### config.mk
export PLATFORM = ihp-sg13g2
export DESIGN_NAME = obi_wb_arbiter_bridge
export DESIGN_NICKNAME = d
export VERILOG_FILES = /design/src/rtl/obi_wb_arbiter_bridge.sv
export SDC_FILE = /design/constraint.sdc
export NUM_CORES = 1
export LEC_CHECK = 0
export BUFFER_PORTS_ARGS = -buffer_cell sg13g2_buf_2
export CORE_UTILIZATION = 50
export CTS_BUF_LIST = sg13g2_buf_4
export CTS_CLUSTER_SIZE = 8
export DETAILED_ROUTE_END_ITERATION = 10
export PLACE_DENSITY = 0.81
export RECOVER_POWER = 25
export SETUP_SLACK_MARGIN = 0.5
export SLEW_MARGIN = 20
export SYNTH_ARGS = -nofsm -noshare
export SYNTH_HDL_FRONTEND = slang
export SYNTH_SLANG_ARGS = --single-unit
### constraint.sdc
create_clock -name clk -period 3 [get_ports clk]
set_input_delay 0.15 -clock clk [delete_from_list [all_inputs] [get_ports clk]]
set_output_delay 0.15 -clock clk [all_outputs]
set_load 0.02 [all_outputs]
### src/rtl/obi_wb_arbiter_bridge.sv
// Arbitrates N OBI request ports onto one Wishbone classic master port, one transfer in flight.
// A watchdog turns a missing ack into an OBI error response so the requesting core cannot hang.
module obi_wb_arbiter_bridge #(
  parameter int NUM_MASTERS = 2,
  parameter int ADDR_WIDTH  = 32,
  parameter int DATA_WIDTH  = 32,
  parameter int ARB_MODE    = 0,
  parameter int TIMEOUT     = 1024,
  parameter logic [DATA_WIDTH-1:0] ERR_RDATA = 32'hDEAD_BEEF
) (
  input  logic                                 clk,
  input  logic                                 rst,
  input  logic [NUM_MASTERS-1:0]               obi_req_i,
  output logic [NUM_MASTERS-1:0]               obi_gnt_o,
  input  logic [NUM_MASTERS*ADDR_WIDTH-1:0]    obi_addr_i,
  input  logic [NUM_MASTERS-1:0]               obi_we_i,
  input  logic [NUM_MASTERS*DATA_WIDTH/8-1:0]  obi_be_i,
  input  logic [NUM_MASTERS*DATA_WIDTH-1:0]    obi_wdata_i,
  output logic [NUM_MASTERS-1:0]               obi_rvalid_o,
  output logic [DATA_WIDTH-1:0]                obi_rdata_o,
  output logic                                 obi_err_o,
  output logic                                 wb_cyc_o,
  output logic                                 wb_stb_o,
  output logic                                 wb_we_o,
  output logic [DATA_WIDTH/8-1:0]              wb_sel_o,
  output logic [ADDR_WIDTH-1:0]                wb_addr_o,
  output logic [DATA_WIDTH-1:0]                wb_data_o,
  input  logic [DATA_WIDTH-1:0]                wb_data_i,
  input  logic                                 wb_ack_i
);

  localparam int BE_W  = DATA_WIDTH / 8;
  localparam int IDX_W = (NUM_MASTERS > 1) ? $clog2(NUM_MASTERS) : 1;
  localparam int WD_W  = (TIMEOUT > 0) ? $clog2(TIMEOUT + 1) : 1;

  localparam logic [1:0] ST_IDLE   = 2'd0;
  localparam logic [1:0] ST_ACTIVE = 2'd1;
  localparam logic [1:0] ST_RESP   = 2'd2;

  // Handshake: a master holds req until it sees gnt in the same cycle; the
  // response is a single-cycle rvalid to the owner, and rdata/err stay stable after it.
  logic [1:0]             state;
  logic [IDX_W-1:0]       owner;
  logic [IDX_W-1:0]       rr_ptr;
  logic [WD_W-1:0]        wd_cnt;
  logic [ADDR_WIDTH-1:0]  lat_addr;
  logic                   lat_we;
  logic [BE_W-1:0]        lat_be;
  logic [DATA_WIDTH-1:0]  lat_wdata;
  logic [DATA_WIDTH-1:0]  rdata_q;
  logic                   err_q;

  logic                   any_req;
  logic                   rr_found;
  logic [IDX_W-1:0]       winner;
  logic [IDX_W:0]         rr_sum;
  logic [IDX_W:0]         ptr_nxt;
  logic [2*NUM_MASTERS-1:0] req_rot;
  logic [ADDR_WIDTH-1:0]  sel_addr;
  logic                   sel_we;
  logic [BE_W-1:0]        sel_be;
  logic [DATA_WIDTH-1:0]  sel_wdata;

  // Round-robin rotates the request vector so bit 0 is the pointer position.
  always_comb begin
    any_req  = |obi_req_i;
    winner   = '0;
    rr_found = 1'b0;
    rr_sum   = '0;
    req_rot  = {obi_req_i, obi_req_i} >> rr_ptr;
    if (ARB_MODE == 0) begin
      for (int i = 0; i < NUM_MASTERS; i++) begin
        if (obi_req_i[i]) winner = IDX_W'(i);
      end
    end else begin
      for (int i = 0; i < NUM_MASTERS; i++) begin
        if (!rr_found && req_rot[i]) begin
          rr_found = 1'b1;
          rr_sum   = {1'b0, rr_ptr} + (IDX_W+1)'(i);
          if (rr_sum >= (IDX_W+1)'(NUM_MASTERS))
            rr_sum = rr_sum - (IDX_W+1)'(NUM_MASTERS);
          winner = rr_sum[IDX_W-1:0];
        end
      end
    end
    ptr_nxt = {1'b0, winner} + (IDX_W+1)'(1);
    if (ptr_nxt >= (IDX_W+1)'(NUM_MASTERS)) ptr_nxt = '0;
  end

  always_comb begin
    sel_addr  = '0;
    sel_we    = 1'b0;
    sel_be    = '0;
    sel_wdata = '0;
    for (int i = 0; i < NUM_MASTERS; i++) begin
      if (winner == IDX_W'(i)) begin
        sel_addr  = obi_addr_i[i*ADDR_WIDTH +: ADDR_WIDTH];
        sel_we    = obi_we_i[i];
        sel_be    = obi_be_i[i*BE_W +: BE_W];
        sel_wdata = obi_wdata_i[i*DATA_WIDTH +: DATA_WIDTH];
      end
    end
  end

  always_ff @(posedge clk or posedge rst) begin
    if (rst) begin
      state     <= ST_IDLE;
      owner     <= '0;
      rr_ptr    <= '0;
      wd_cnt    <= '0;
      lat_addr  <= '0;
      lat_we    <= 1'b0;
      lat_be    <= '0;
      lat_wdata <= '0;
      rdata_q   <= '0;
      err_q     <= 1'b0;
    end else begin
      case (state)
        ST_IDLE: begin
          if (any_req) begin
            owner     <= winner;
            lat_addr  <= sel_addr;
            lat_we    <= sel_we;
            lat_be    <= sel_be;
            lat_wdata <= sel_wdata;
            wd_cnt    <= '0;
            if (ARB_MODE != 0) rr_ptr <= ptr_nxt[IDX_W-1:0];
            state     <= ST_ACTIVE;
          end
        end
        ST_ACTIVE: begin
          // Ack has priority over a watchdog expiring in the same cycle.
          if (wb_ack_i) begin
            rdata_q <= lat_we ? '0 : wb_data_i;
            err_q   <= 1'b0;
            state   <= ST_RESP;
          end else if (TIMEOUT != 0 && wd_cnt == WD_W'(TIMEOUT - 1)) begin
            rdata_q <= ERR_RDATA;
            err_q   <= 1'b1;
            state   <= ST_RESP;
          end else begin
            wd_cnt <= wd_cnt + WD_W'(1);
          end
        end
        ST_RESP: state <= ST_IDLE;
        default: state <= ST_IDLE;
      endcase
    end
  end

  // Grant is combinational from IDLE and forced low while reset is held.
  always_comb begin
    obi_gnt_o    = '0;
    obi_rvalid_o = '0;
    for (int i = 0; i < NUM_MASTERS; i++) begin
      obi_gnt_o[i]    = !rst && state == ST_IDLE && any_req && winner == IDX_W'(i);
      obi_rvalid_o[i] = state == ST_RESP && owner == IDX_W'(i);
    end
  end

  assign wb_cyc_o    = (state == ST_ACTIVE);
  assign wb_stb_o    = (state == ST_ACTIVE);
  assign wb_we_o     = lat_we;
  assign wb_sel_o    = lat_be;
  assign wb_addr_o   = lat_addr;
  assign wb_data_o   = lat_wdata;
  assign obi_rdata_o = rdata_q;
  assign obi_err_o   = err_q;

endmodule

==> results of run 1 <==
## worst max-delay path, delay by kind of cell, from the launching register on
| kind | cells | cell delay [ns] |
|---|---|---|
| AO/OA/AOI/OAI | 1 | 0.07 |
| buffers and inverters | 4 | 0.70 |
| flip-flops | 1 | 0.23 |
| AND/OR/NAND/NOR | 3 | 0.59 |
## synth_stat cells (9+ instances only)
master | count | share of area (%)
nor2_1 | 98 | 6.6
inv_1 | 33 | 1.7
buf_8 | 15 | 3.3
buf_2 | 10 | 0.85
a221oi_1 | 24 | 3.3
and2_1 | 74 | 6.3
nand2_1 | 16 | 1.1
buf_1 | 30 | 2.0
a21oi_1 | 180 | 15
a22oi_1 | 12 | 1.2
o21ai_1 | 13 | 1.1
dfrbpq_1 | 116 | 53
and3_1 | 9 | 1.1
## cells in the final DEF (no fill, tap or decap)
| cell | Yosys | layout |
|---|---|---|
| a21o_1 | 2 | 2 |
| a21oi_1 | 180 | 180 |
| a221oi_1 | 24 | 24 |
| a22oi_1 | 12 | 12 |
| and2_1 | 74 | 74 |
| and3_1 | 9 | 9 |
| and4_1 | 2 | 2 |
| buf_1 | 30 | 89 |
| buf_2 | 10 | 281 |
| buf_4 | 1 | 49 |
| dfrbpq_1 | 116 | 116 |
| dlygate4sd3_1 | 0 | 54 |
| inv_1 | 33 | 45 |
| mux2_1 | 1 | 1 |
| nand2_1 | 16 | 16 |
| nand2_2 | 1 | 1 |
| nand2b_1 | 3 | 3 |
| nand3_1 | 6 | 6 |
| nand3b_1 | 2 | 2 |
| nand4_1 | 3 | 3 |
| nor2_1 | 98 | 98 |
| nor2_2 | 2 | 2 |
| nor2b_1 | 4 | 4 |
| nor3_1 | 1 | 1 |
| nor3_2 | 1 | 1 |
| nor4_1 | 1 | 1 |
| o21ai_1 | 13 | 13 |
## layer usage
layer	share of wire [%]	routed length, um
Metal3	39	11610
Metal4	5.0	1479
Metal2	56	16740
Metal5	0	0
## report_power, final
group	internal, mW	switching (mW)
sequential	3.01	0.279
clock	0.606	0.442
combinational	0.747	1.13
total	4.36	1.86
## state kept, by name, summed over array words and instances, names as in the netlist
register and count:
obi_err_o 1, obi_rdata_o 32, owner 1, state 2, wb_addr_o 32, wb_data_o 32
wb_sel_o 4, wb_we_o 1, wd_cnt 11
## final timing paths
kind	to	slack [ns]	cells past startpoint
setup / recovery	wb_data_o[22]	1.28	8
hold / removal	wb_data_o[9]	0.01	3
setup reg to reg	wb_data_o[22]	1.28	8
hold reg to reg	wd_cnt[10]	0.27	1
max in group asynchronous	wb_addr_o[25]	1.98	6
min in group asynchronous	owner	0.10	2
## layout make-up
type / count / area [um2]
clock buffers: 49 / 711.2
clock inverters: 12 / 65.32
fillers: 975 / 6084
inverters: 33 / 179.6
multi-input cells: 455 / 4160
flip-flops and latches: 116 / 5683
repair buffers: 424 / 4077
## cell families (layout without fill, tap and decap cells)
logic type             after synthesis  after routing  synth area share (%)
multiplexers                         1              1                0.1696
AO/OA/AOI/OAI                      231            231                 21.08
AND/OR/NAND/NOR                    223            223                 17.64
flip-flops                         116            116                 53.11
buffers and inverters               89            518                 8.004
## what timing repair did
item                      CTS  global route
hold endpoints to repair   36            18
hold buffers               36            18
setup buffers               0             0
==> flow_summary.ini, run 1 <==
[status]
status = finished with violations
violations = fanout limit

[global_routing]
grt-ovfl-total = 0
grt_pass1_wl_um = 43670
antenna_found_initial = 0
grt_util_metal4_pct = 0.3827
use_metal3_pct = 15.93
grt_pass1_vias = 6161
top_usage_layer = Metal2
grt_max_degree = 17
grt_usage_pct = 11.56
use_metal2_pct = 31.88

[floorplanning]
die_w_um = 181.3
coreArea_um2 = 20960
nWellTaps = 0
die_area_um2 = 32860
ios = 283
die_h_um = 181.3
rows = 38
initial_core_util_pct = 51.05

[synth]
synth_nets = 835
synth_flop_cell = dfrbpq_1
synthCells = 660
syn_area_per_cell_um2 = 16.21
yosys_warnings = 1
ys_seq_elements = 116
synth_cell_types = 27
syn_area_um2 = 10700
seq_area_frac_synth_pct = 53.11

[sta]
finalHoldViolCount = 0
whs_ns = 0.01442
period_minus_slack_ns = 1.725
skew_ns = 0.008719
setup_tns_ns = 0
setup_violations = 0
rsz0062_at_grt = false
finalMaxSlewViolations = 0
fin_ws_ns = 1.275
worstMarginPinSlew_ns = 0.2981
drv_fanout = 1
fmaxAchievable_ghz = 0.5798
relSlewSlack_pct = 88.11
fin_crit_sh_pct = 57.49

[drt]
drc = 0
wl_per_cell_um = 27.39
dr_total_vias = 6388
drtAntennaViolNets = 0
via_per_inst = 5.866
drt_first_iter_violations = 447
firstDrtPassIters = 5
wirelength_um = 29830

[placed_design]
gp_congestion = 0.5916
dpl_cell_area_um2 = 13220
dp_hpwl_um = 22200
numPortBuffers = 282
placedCellCount = 974
pre_cts_slack_ns = 1.330

[cts]
clock_latency_ns = 0.36
cts.sinks = 116
numCtsBuffers = 49
cts_root_buf = buf_4
clockBufferDepth = 3
cts_max_level = 5
post_cts_resized = 0
cts_tree = done
clk_pin_slew_worst_paths_ns = 0.04

[critical_path]
critPathKind = reg2reg
worst_path_most_repeated_cell = buf_1
cp.arrival_ns = 1.96
crit_start = state[0]
endpoint_kind = register
critPathMaxFanout = 8
critPathLaunchType = register
crit_required_ns = 3.24
slowest_delay_ns = 0.33
cp_cell_sequence = nor2_1, nor2b_1, buf_1, buf_1, buf_1, buf_1, nor2_1, a21oi_1
r2r-start = state[0]
worst_path_max_delay_cell = nor2b_1

[layout]
final_core_util_pct = 70.97
drive_gt1_share_pct = 30.67
antenna_cells = 0
syn2layout_area_growth_pct = 39.04
nets = 1254
layout.cells.non_filler = 1089
design_area_um2 = 14880

[run]
drv_cap = 0

[power_and_ir_drop]
p_leak_nw = 493.2
power.total_mw = 6.216
p_per_area_nw_per_um2 = 417.9
peakVddDrop_mv = 3.075

[min_path]
hp-class = in2reg
min_from = obi_wdata_i[9]
Power figures use the tool's default switching activity.
==> run 2: changes to the inputs <==
clock period = 1.7 ns   (was 3 ns; I/O delays follow)
==> flow_summary.ini, run 2 (synthesized netlist as in run 1, its figures left out) <==
[layout]
final_core_util_pct = 81.26
fillerInstances = 684
layout.cells.non_filler = 1226
multi_input_area_um2 = 4179
syn2layout_area_growth_pct = 59.18
drive_gt1_share_pct = 30.59
antenna_cells = 0
final_cell_mix = 308 x buf_2, 179 x a21oi_1, 168 x dlygate4sd3_1
layout_commonest_cell = buf_2
nets = 1391
regArea_um2 = 5688
design_area_um2 = 17030

[global_routing]
antenna_found_initial = 0
grt_usage_pct = 15.66
grt_pass1_wl_um = 57700
grt_pass1_vias = 7183
grt_max_degree = 17
grt-ovfl-total = 0

[critical_path]
endpoint_kind = register
critPathMaxFanout = 8
critPathLaunchType = register
cp.arrival_ns = 1.44
reg2reg_depth = 5
critPathKind = reg2reg
r2r-start = wd_cnt[4]
r2r_end = obi_rdata_o[11]
crit_start = wd_cnt[4]
crit_required_ns = 1.92
regToRegSetupSlack_ns = 0.47

[sta]
drv_fanout = 1
worstMarginPinSlew_ns = 0.2609
setup_violations = 0
period_minus_slack_ns = 1.225
setup_tns_ns = 0
finalHoldViolCount = 0
fmaxAchievable_ghz = 0.8161
fin_crit_sh_pct = 72.08
finalMaxSlewViolations = 0
whs_ns = 0.01954
relSlewSlack_pct = 89.59
fin_ws_ns = 0.4746
skew_ns = 0.02030
rsz0062_at_grt = true

[floorplanning]
die_w_um = 181.3
rows = 38
coreArea_um2 = 20960
nWellTaps = 0
die_area_um2 = 32860
die_h_um = 181.3
initial_core_util_pct = 51.05
ios = 283

[drt]
dr_total_vias = 7809
dr.max_layer_used = Metal5
metal2_length_um = 21380
drtAntennaViolNets = 0
wl_metal3_um = 13750
firstDrtPassIters = 5
wirelength_um = 40030
via_per_inst = 6.369
drt_first_iter_violations = 864
wl_per_cell_um = 32.65
drc = 0
route.metal4.wl_um = 4835

[run]
drv_cap = 0

[cts]
cts_tree = done
cts_max_level = 5
clock_latency_ns = 0.38
cts_root_buf = buf_4
cts.sinks = 116
clk_pin_slew_worst_paths_ns = 0.05
numCtsBuffers = 49
clockBufferDepth = 3

[power_and_ir_drop]
power.total_mw = 11.70
p_per_area_nw_per_um2 = 686.7
p_leak_nw = 434.9
peakVddDrop_mv = 20.59

[min_path]
hp-class = in2reg
min_from = obi_wdata_i[46]
holdPathEnd = wb_data_o[14]
holdPathStages = 4

[placed_design]
dpl_cell_area_um2 = 13300
pre_cts_slack_ns = 0.3330
gp_congestion = 0.5949
numPortBuffers = 282
placedCellCount = 984
dp_hpwl_um = 21960

[status]
violations = fanout limit
status = finished with violations
run 2: cell types whose count changed in the layout (fill, tap and decap cells not counted), moves of 3 or more:
cell | previous run | this run
dlygate4sd3_1 | 54 | 168
buf_2 | 281 | 308
buf_1 | 89 | 79
buf_4 | 49 | 54
dfrbpq_1 | 116 | 113
dfrbpq_2 | 0 | 3
run 2: layout make-up:
type                       count  area share (%)
sequential                   116           33.40
clock buffer                  49           4.176
inverter                      33           1.065
multi-input combinational    455           24.53
timing repair buffer         561           36.44
clock inverter                12          0.3835
run 2: where the power goes:
part	internal [mW]	switching, mW
Combinational	1.59	2.25
Clock	1.07	0.889
Sequential	5.31	0.588
Total	7.97	3.72
run 2: worst max-delay path by stage:
stage | depth (start not counted) | endpoint
floorplan | 6 | obi_rdata_o[10]
global placement | 7 | wb_addr_o[30]
detailed placement | 7 | wb_addr_o[20]
CTS | 5 | obi_rdata_o[11]
global route | 5 | obi_rdata_o[19]
finish | 5 | obi_rdata_o[11]
run 2: what timing repair did:
action | 4_1_cts | 5_1_grt
hold buffers | 163 | 5
endpoints found under the setup margin | 80 | 90
setup buffers | 6 | 7
cloned | 0 | 0
resized for setup | 12 | 35
endpoints found under the hold margin | 104 | 5
pin swaps | 2 | 5
run 2: layer usage:
layer	global-route usage (%)	vias to the layer above
Metal1	-	3479
Metal3	18.58	616
Metal2	44.73	3698
Metal5	0	-
Metal4	2.938	16
run 2: critical path, cell delays in order (launching register included):
cell,delay [ns]
dfrbpq_1,0.24
nand4_1,0.18
nor2_2,0.15
nand2_2,0.14
buf_2,0.16
a221oi_1,0.20
==> run 3: changes to the inputs <==
ABC_AREA = 1   (was unset)
CORE_UTILIZATION = 45   (was 50)
PLACE_DENSITY = 0.78   (was 0.81)
clock period = 1 ns   (was 1.7 ns; I/O delays follow)
==> flow_summary.ini, run 3 <==
[status]
status = did not finish
stop_stage = global routing
firstError = [ERROR DPL-0038] Utilization greater than 100%, impossible to legalize

[floorplanning]
ios = 283
initial_core_util_pct = 45.81
die_w_um = 184.4
die_h_um = 184.4
rows = 39

[synth]
synth_nets = 809
syn_area_per_cell_um2 = 15.85
synth.most_common_cell = o21ai_1
yosys_warnings = 1
synth_area_leaders = dfrbpq_1 57%, o21ai_1 16%, nand2_1 9.5%
syn_area_um2 = 10050
seq_area_frac_synth_pct = 56.54
netlist.area_leader.share_pct = 56.54
yosysTopAreaCell = dfrbpq_1
yosys-top-cells-count = 174 x o21ai_1, 131 x nand2_1, 116 x dfrbpq_1
synth_cell_types = 17
synthCells = 634
synth_flop_cell = dfrbpq_1
ys_seq_elements = 116

[cts]
cts.sinks = 116
cts_max_level = 5
clockBufferDepth = 3
cts_root_buf = buf_4
numCtsBuffers = 49

[sta]
worst_endpoint_kind = register data pin
worst_endpoint = wd_cnt[2]$_DFFE_PP0P_/D

[placed_design]
gp_congestion = 0.6235
dp_hpwl_um = 21060
numPortBuffers = 282

[global_routing]
grt_max_degree = 17
[run 3: cell types whose count changed after synthesis, moves of 14 or more]
cell | previous run | this run
o21ai_1 | 13 | 174
a221oi_1 | 24 | 0
a21oi_1 | 180 | 25
and2_1 | 74 | 0
nand2b_1 | 3 | 69
nand2_1 | 16 | 131
nor2_1 | 98 | 14
inv_1 | 33 | 19
nand3_1 | 6 | 21
[run 3: through the flow]
step | utilization (%) | hold slack, ns | setup slack [ns] | cell area, um2 | instances
2_1_floorplan | - | 0.1364 | -0.3159 | 10610 | 634
3_3_place_gp | 63.00 | 0.2407 | -0.2468 | 13820 | 1002
3_5_place_dp | 63.00 | 0.2445 | -0.2839 | 13820 | 1002
4_1_cts | 95.64 | -0.1173 | -0.2817 | 20980 | 1329
[run 3: cell families after synthesis]
group / count (synthesis) / synth area share (%)
AOI/OAI and AO/OA: 199 / 17.96
DFF: 116 / 56.54
and+or+nand+nor: 252 / 20.33
buffers and inverters: 67 / 5.163
[run 3: what timing repair did]
action	4_1_cts
setup endpoints to repair	224
gates resized for setup	303
pin swaps	11
hold buffers	172
setup buffers	93
endpoints found under the hold margin	105
==> run 4: changes to the inputs <==
CORE_UTILIZATION = 40   (was 45)
CTS_BUF_LIST = unset   (was sg13g2_buf_4)
CTS_CLUSTER_SIZE = unset   (was 8)
PLACE_DENSITY = unset   (was 0.78)
PLACE_DENSITY_LB_ADDON = 0.15   (was unset)
SETUP_SLACK_MARGIN = unset   (was 0.5)
clock period = 1.3 ns   (was 1 ns; I/O delays follow)
==> flow_summary.ini, run 4 <==
[drt]
drc = 0
wl_per_cell_um = 29.99
via_per_inst = 5.869
wirelength_um = 36770
drt_first_iter_violations = 507
dr_total_vias = 7196
firstDrtPassIters = 4
drtAntennaViolNets = 0

[layout]
antenna_cells = 0
layout_commonest_cell = buf_2
syn2layout_area_growth_pct = 77.67
final_cell_mix = 300 x buf_2, 174 x o21ai_1, 173 x dlygate4sd3_1
nets = 1391
layout.cells.non_filler = 1226
drive_gt1_share_pct = 32.30
fillerInstances = 997

[min_path]
min_from = obi_wdata_i[31]
holdPathEnd = wb_data_o[31]
hp-class = in2reg
holdPathStages = 4

[sta]
relSlewSlack_pct = 89.87
finalHoldViolCount = 0
fin_crit_sh_pct = 106.8
skew_ns = 0.008739
worstMarginPinSlew_ns = 0.2540
period_minus_slack_ns = 1.388
finalMaxSlewViolations = 0
drv_fanout = 1
setup_tns_ns = -1.989
rsz0062_at_grt = true
fmaxAchievable_ghz = 0.7202
setup_violations = 41
fin_ws_ns = -0.08842

[critical_path]
cp.arrival_ns = 1.61
worst_path_max_delay_cell = dfrbpq_1
crit_family = simple AND/OR/NAND/NOR gates
regToRegSetupSlack_ns = -0.09
endpoint_kind = register
r2r_end = obi_rdata_o[26]
crit_required_ns = 1.52
slowest_delay_ns = 0.19
reg2reg_depth = 10
critPathMaxFanout = 8
critPathKind = reg2reg
crit_buf_inv = 2
r2r-start = wd_cnt[1]
critPathLaunchType = register
cp_cell_sequence = nand2_2, nor3_2, nand4_1, nor3_2, nand3_1, nand2_1, nand2_2, buf_8, buf_16, o21ai_1

[placed_design]
placedCellCount = 983
dp_hpwl_um = 22470
numPortBuffers = 282
gp_congestion = 0.6104

[cts]
cts_max_level = 5
numCtsBuffers = 49
clk_pin_slew_worst_paths_ns = 0.02
cts_tree = done
cts.sinks = 116
clockBufferDepth = 3
clock_latency_ns = 0.37
cts_root_buf = buf_8

[floorplanning]
die_w_um = 193.5
rows = 41
ios = 283
coreArea_um2 = 24470
nWellTaps = 0
initial_core_util_pct = 41.06
die_h_um = 193.5
die_area_um2 = 37450

[global_routing]
grt-ovfl-total = 0
grt_pass1_wl_um = 53590
antenna_found_initial = 0
grt_pass1_vias = 7134
grt_usage_pct = 12.90
grt_max_degree = 17

[synth]
synth.most_common_cell = o21ai_1
synth_area_leaders = dfrbpq_1 57%, o21ai_1 16%, nand2_1 9.5%
syn_area_per_cell_um2 = 15.85
seq_area_frac_synth_pct = 56.54
synthCells = 634
yosys_warnings = 1
synth_nets = 809
netlist.area_leader.share_pct = 56.54
yosysTopAreaCell = dfrbpq_1
synth_cell_types = 17
syn_area_um2 = 10050
ys_seq_elements = 116
synth_flop_cell = dfrbpq_1
yosys-top-cells-count = 174 x o21ai_1, 131 x nand2_1, 116 x dfrbpq_1

[power_and_ir_drop]
peakVddDrop_mv = 10.58
power.total_mw = 18.22
p_per_area_nw_per_um2 = 1021
p_leak_nw = 619.0

[status]
status = finished with violations
violations = fanout limit, setup timing

[run]
drv_cap = 0
## run 4: cell counts after synthesis
Identical to the previous run, type by type.
## run 4: worst max path at each step
stage          cells after the start  slack [ns]               to  startpoint
5_1_grt                            9       -0.18        wd_cnt[1]   wd_cnt[1]
2_1_floorplan                     10       -0.03  obi_rdata_o[17]   wd_cnt[0]
3_5_place_dp                      10       -0.03  obi_rdata_o[27]   wd_cnt[3]
6_report                          10       -0.09  obi_rdata_o[26]   wd_cnt[1]
3_3_place_gp                      10        0.05  obi_rdata_o[14]   wd_cnt[3]
4_1_cts                           10       -0.03  obi_rdata_o[16]   wd_cnt[0]
## run 4: metrics by stage
| step | instance area, um2 | util [%] | hold WS (ns) | setup slack [ns] |
|---|---|---|---|---|
| 6_report | 17860 | 72.96 | 0.007454 | -0.08842 |
| 3_3_place_gp | 13190 | 53.87 | 0.2595 | 0.04946 |
| 4_1_cts | 17700 | 72.32 | 0.002223 | -0.02786 |
| 2_1_floorplan | 10060 | - | 0.1759 | -0.02547 |
| 5_1_grt | 17860 | 72.96 | 0.006029 | -0.1789 |
| 3_5_place_dp | 13190 | 53.87 | 0.2650 | -0.03444 |
## run 4: tightest hold or removal path, stage by stage
cell and delay, ns:
buf_2 0.06, nand2b_1 0.08, o21ai_1 0.07, o21ai_1 0.06
## run 4: power breakdown
group | internal, mW | switching [mW] | total [mW]
Combinational | 2.25 | 3.17 | 5.42
Clock | 3.67 | 1.44 | 5.10
Sequential | 7.09 | 0.610 | 7.70
Total | 13.0 | 5.22 | 18.2
## run 4: final cells by class
class	count	area [um2]	share of cell area (%)
multi-input combinational	451	3921	21.96
timing repair buffer	579	6563	36.75
sequential	116	5690	31.87
inverter	19	112.5	0.6300
clock buffer	49	1504	8.424
clock inverter	12	65.32	0.3658
## run 4: cell families after synthesis
kind of cell,after synthesis,share of synthesized area [%]
simple gates,252,20.33
compound gates,199,17.96
flops,116,56.54
buf+inv,67,5.163
## run 4: timing repair
action                                  4_1_cts  5_1_grt
setup buffers                                 5        4
gates resized for setup                      11       38
endpoints found under the setup margin       35       49
endpoints found under the hold margin       103        0
pin swaps                                     3       16
hold buffers                                173        0
## run 4: layer usage
metal,wire length (um),up-vias,GRT usage (%)
Metal2,18240,3402,32.27
Metal5,280,-,0.3134
Metal3,15250,382,18.78
Metal4,3000,14,1.808
Metal1,-,3398,-
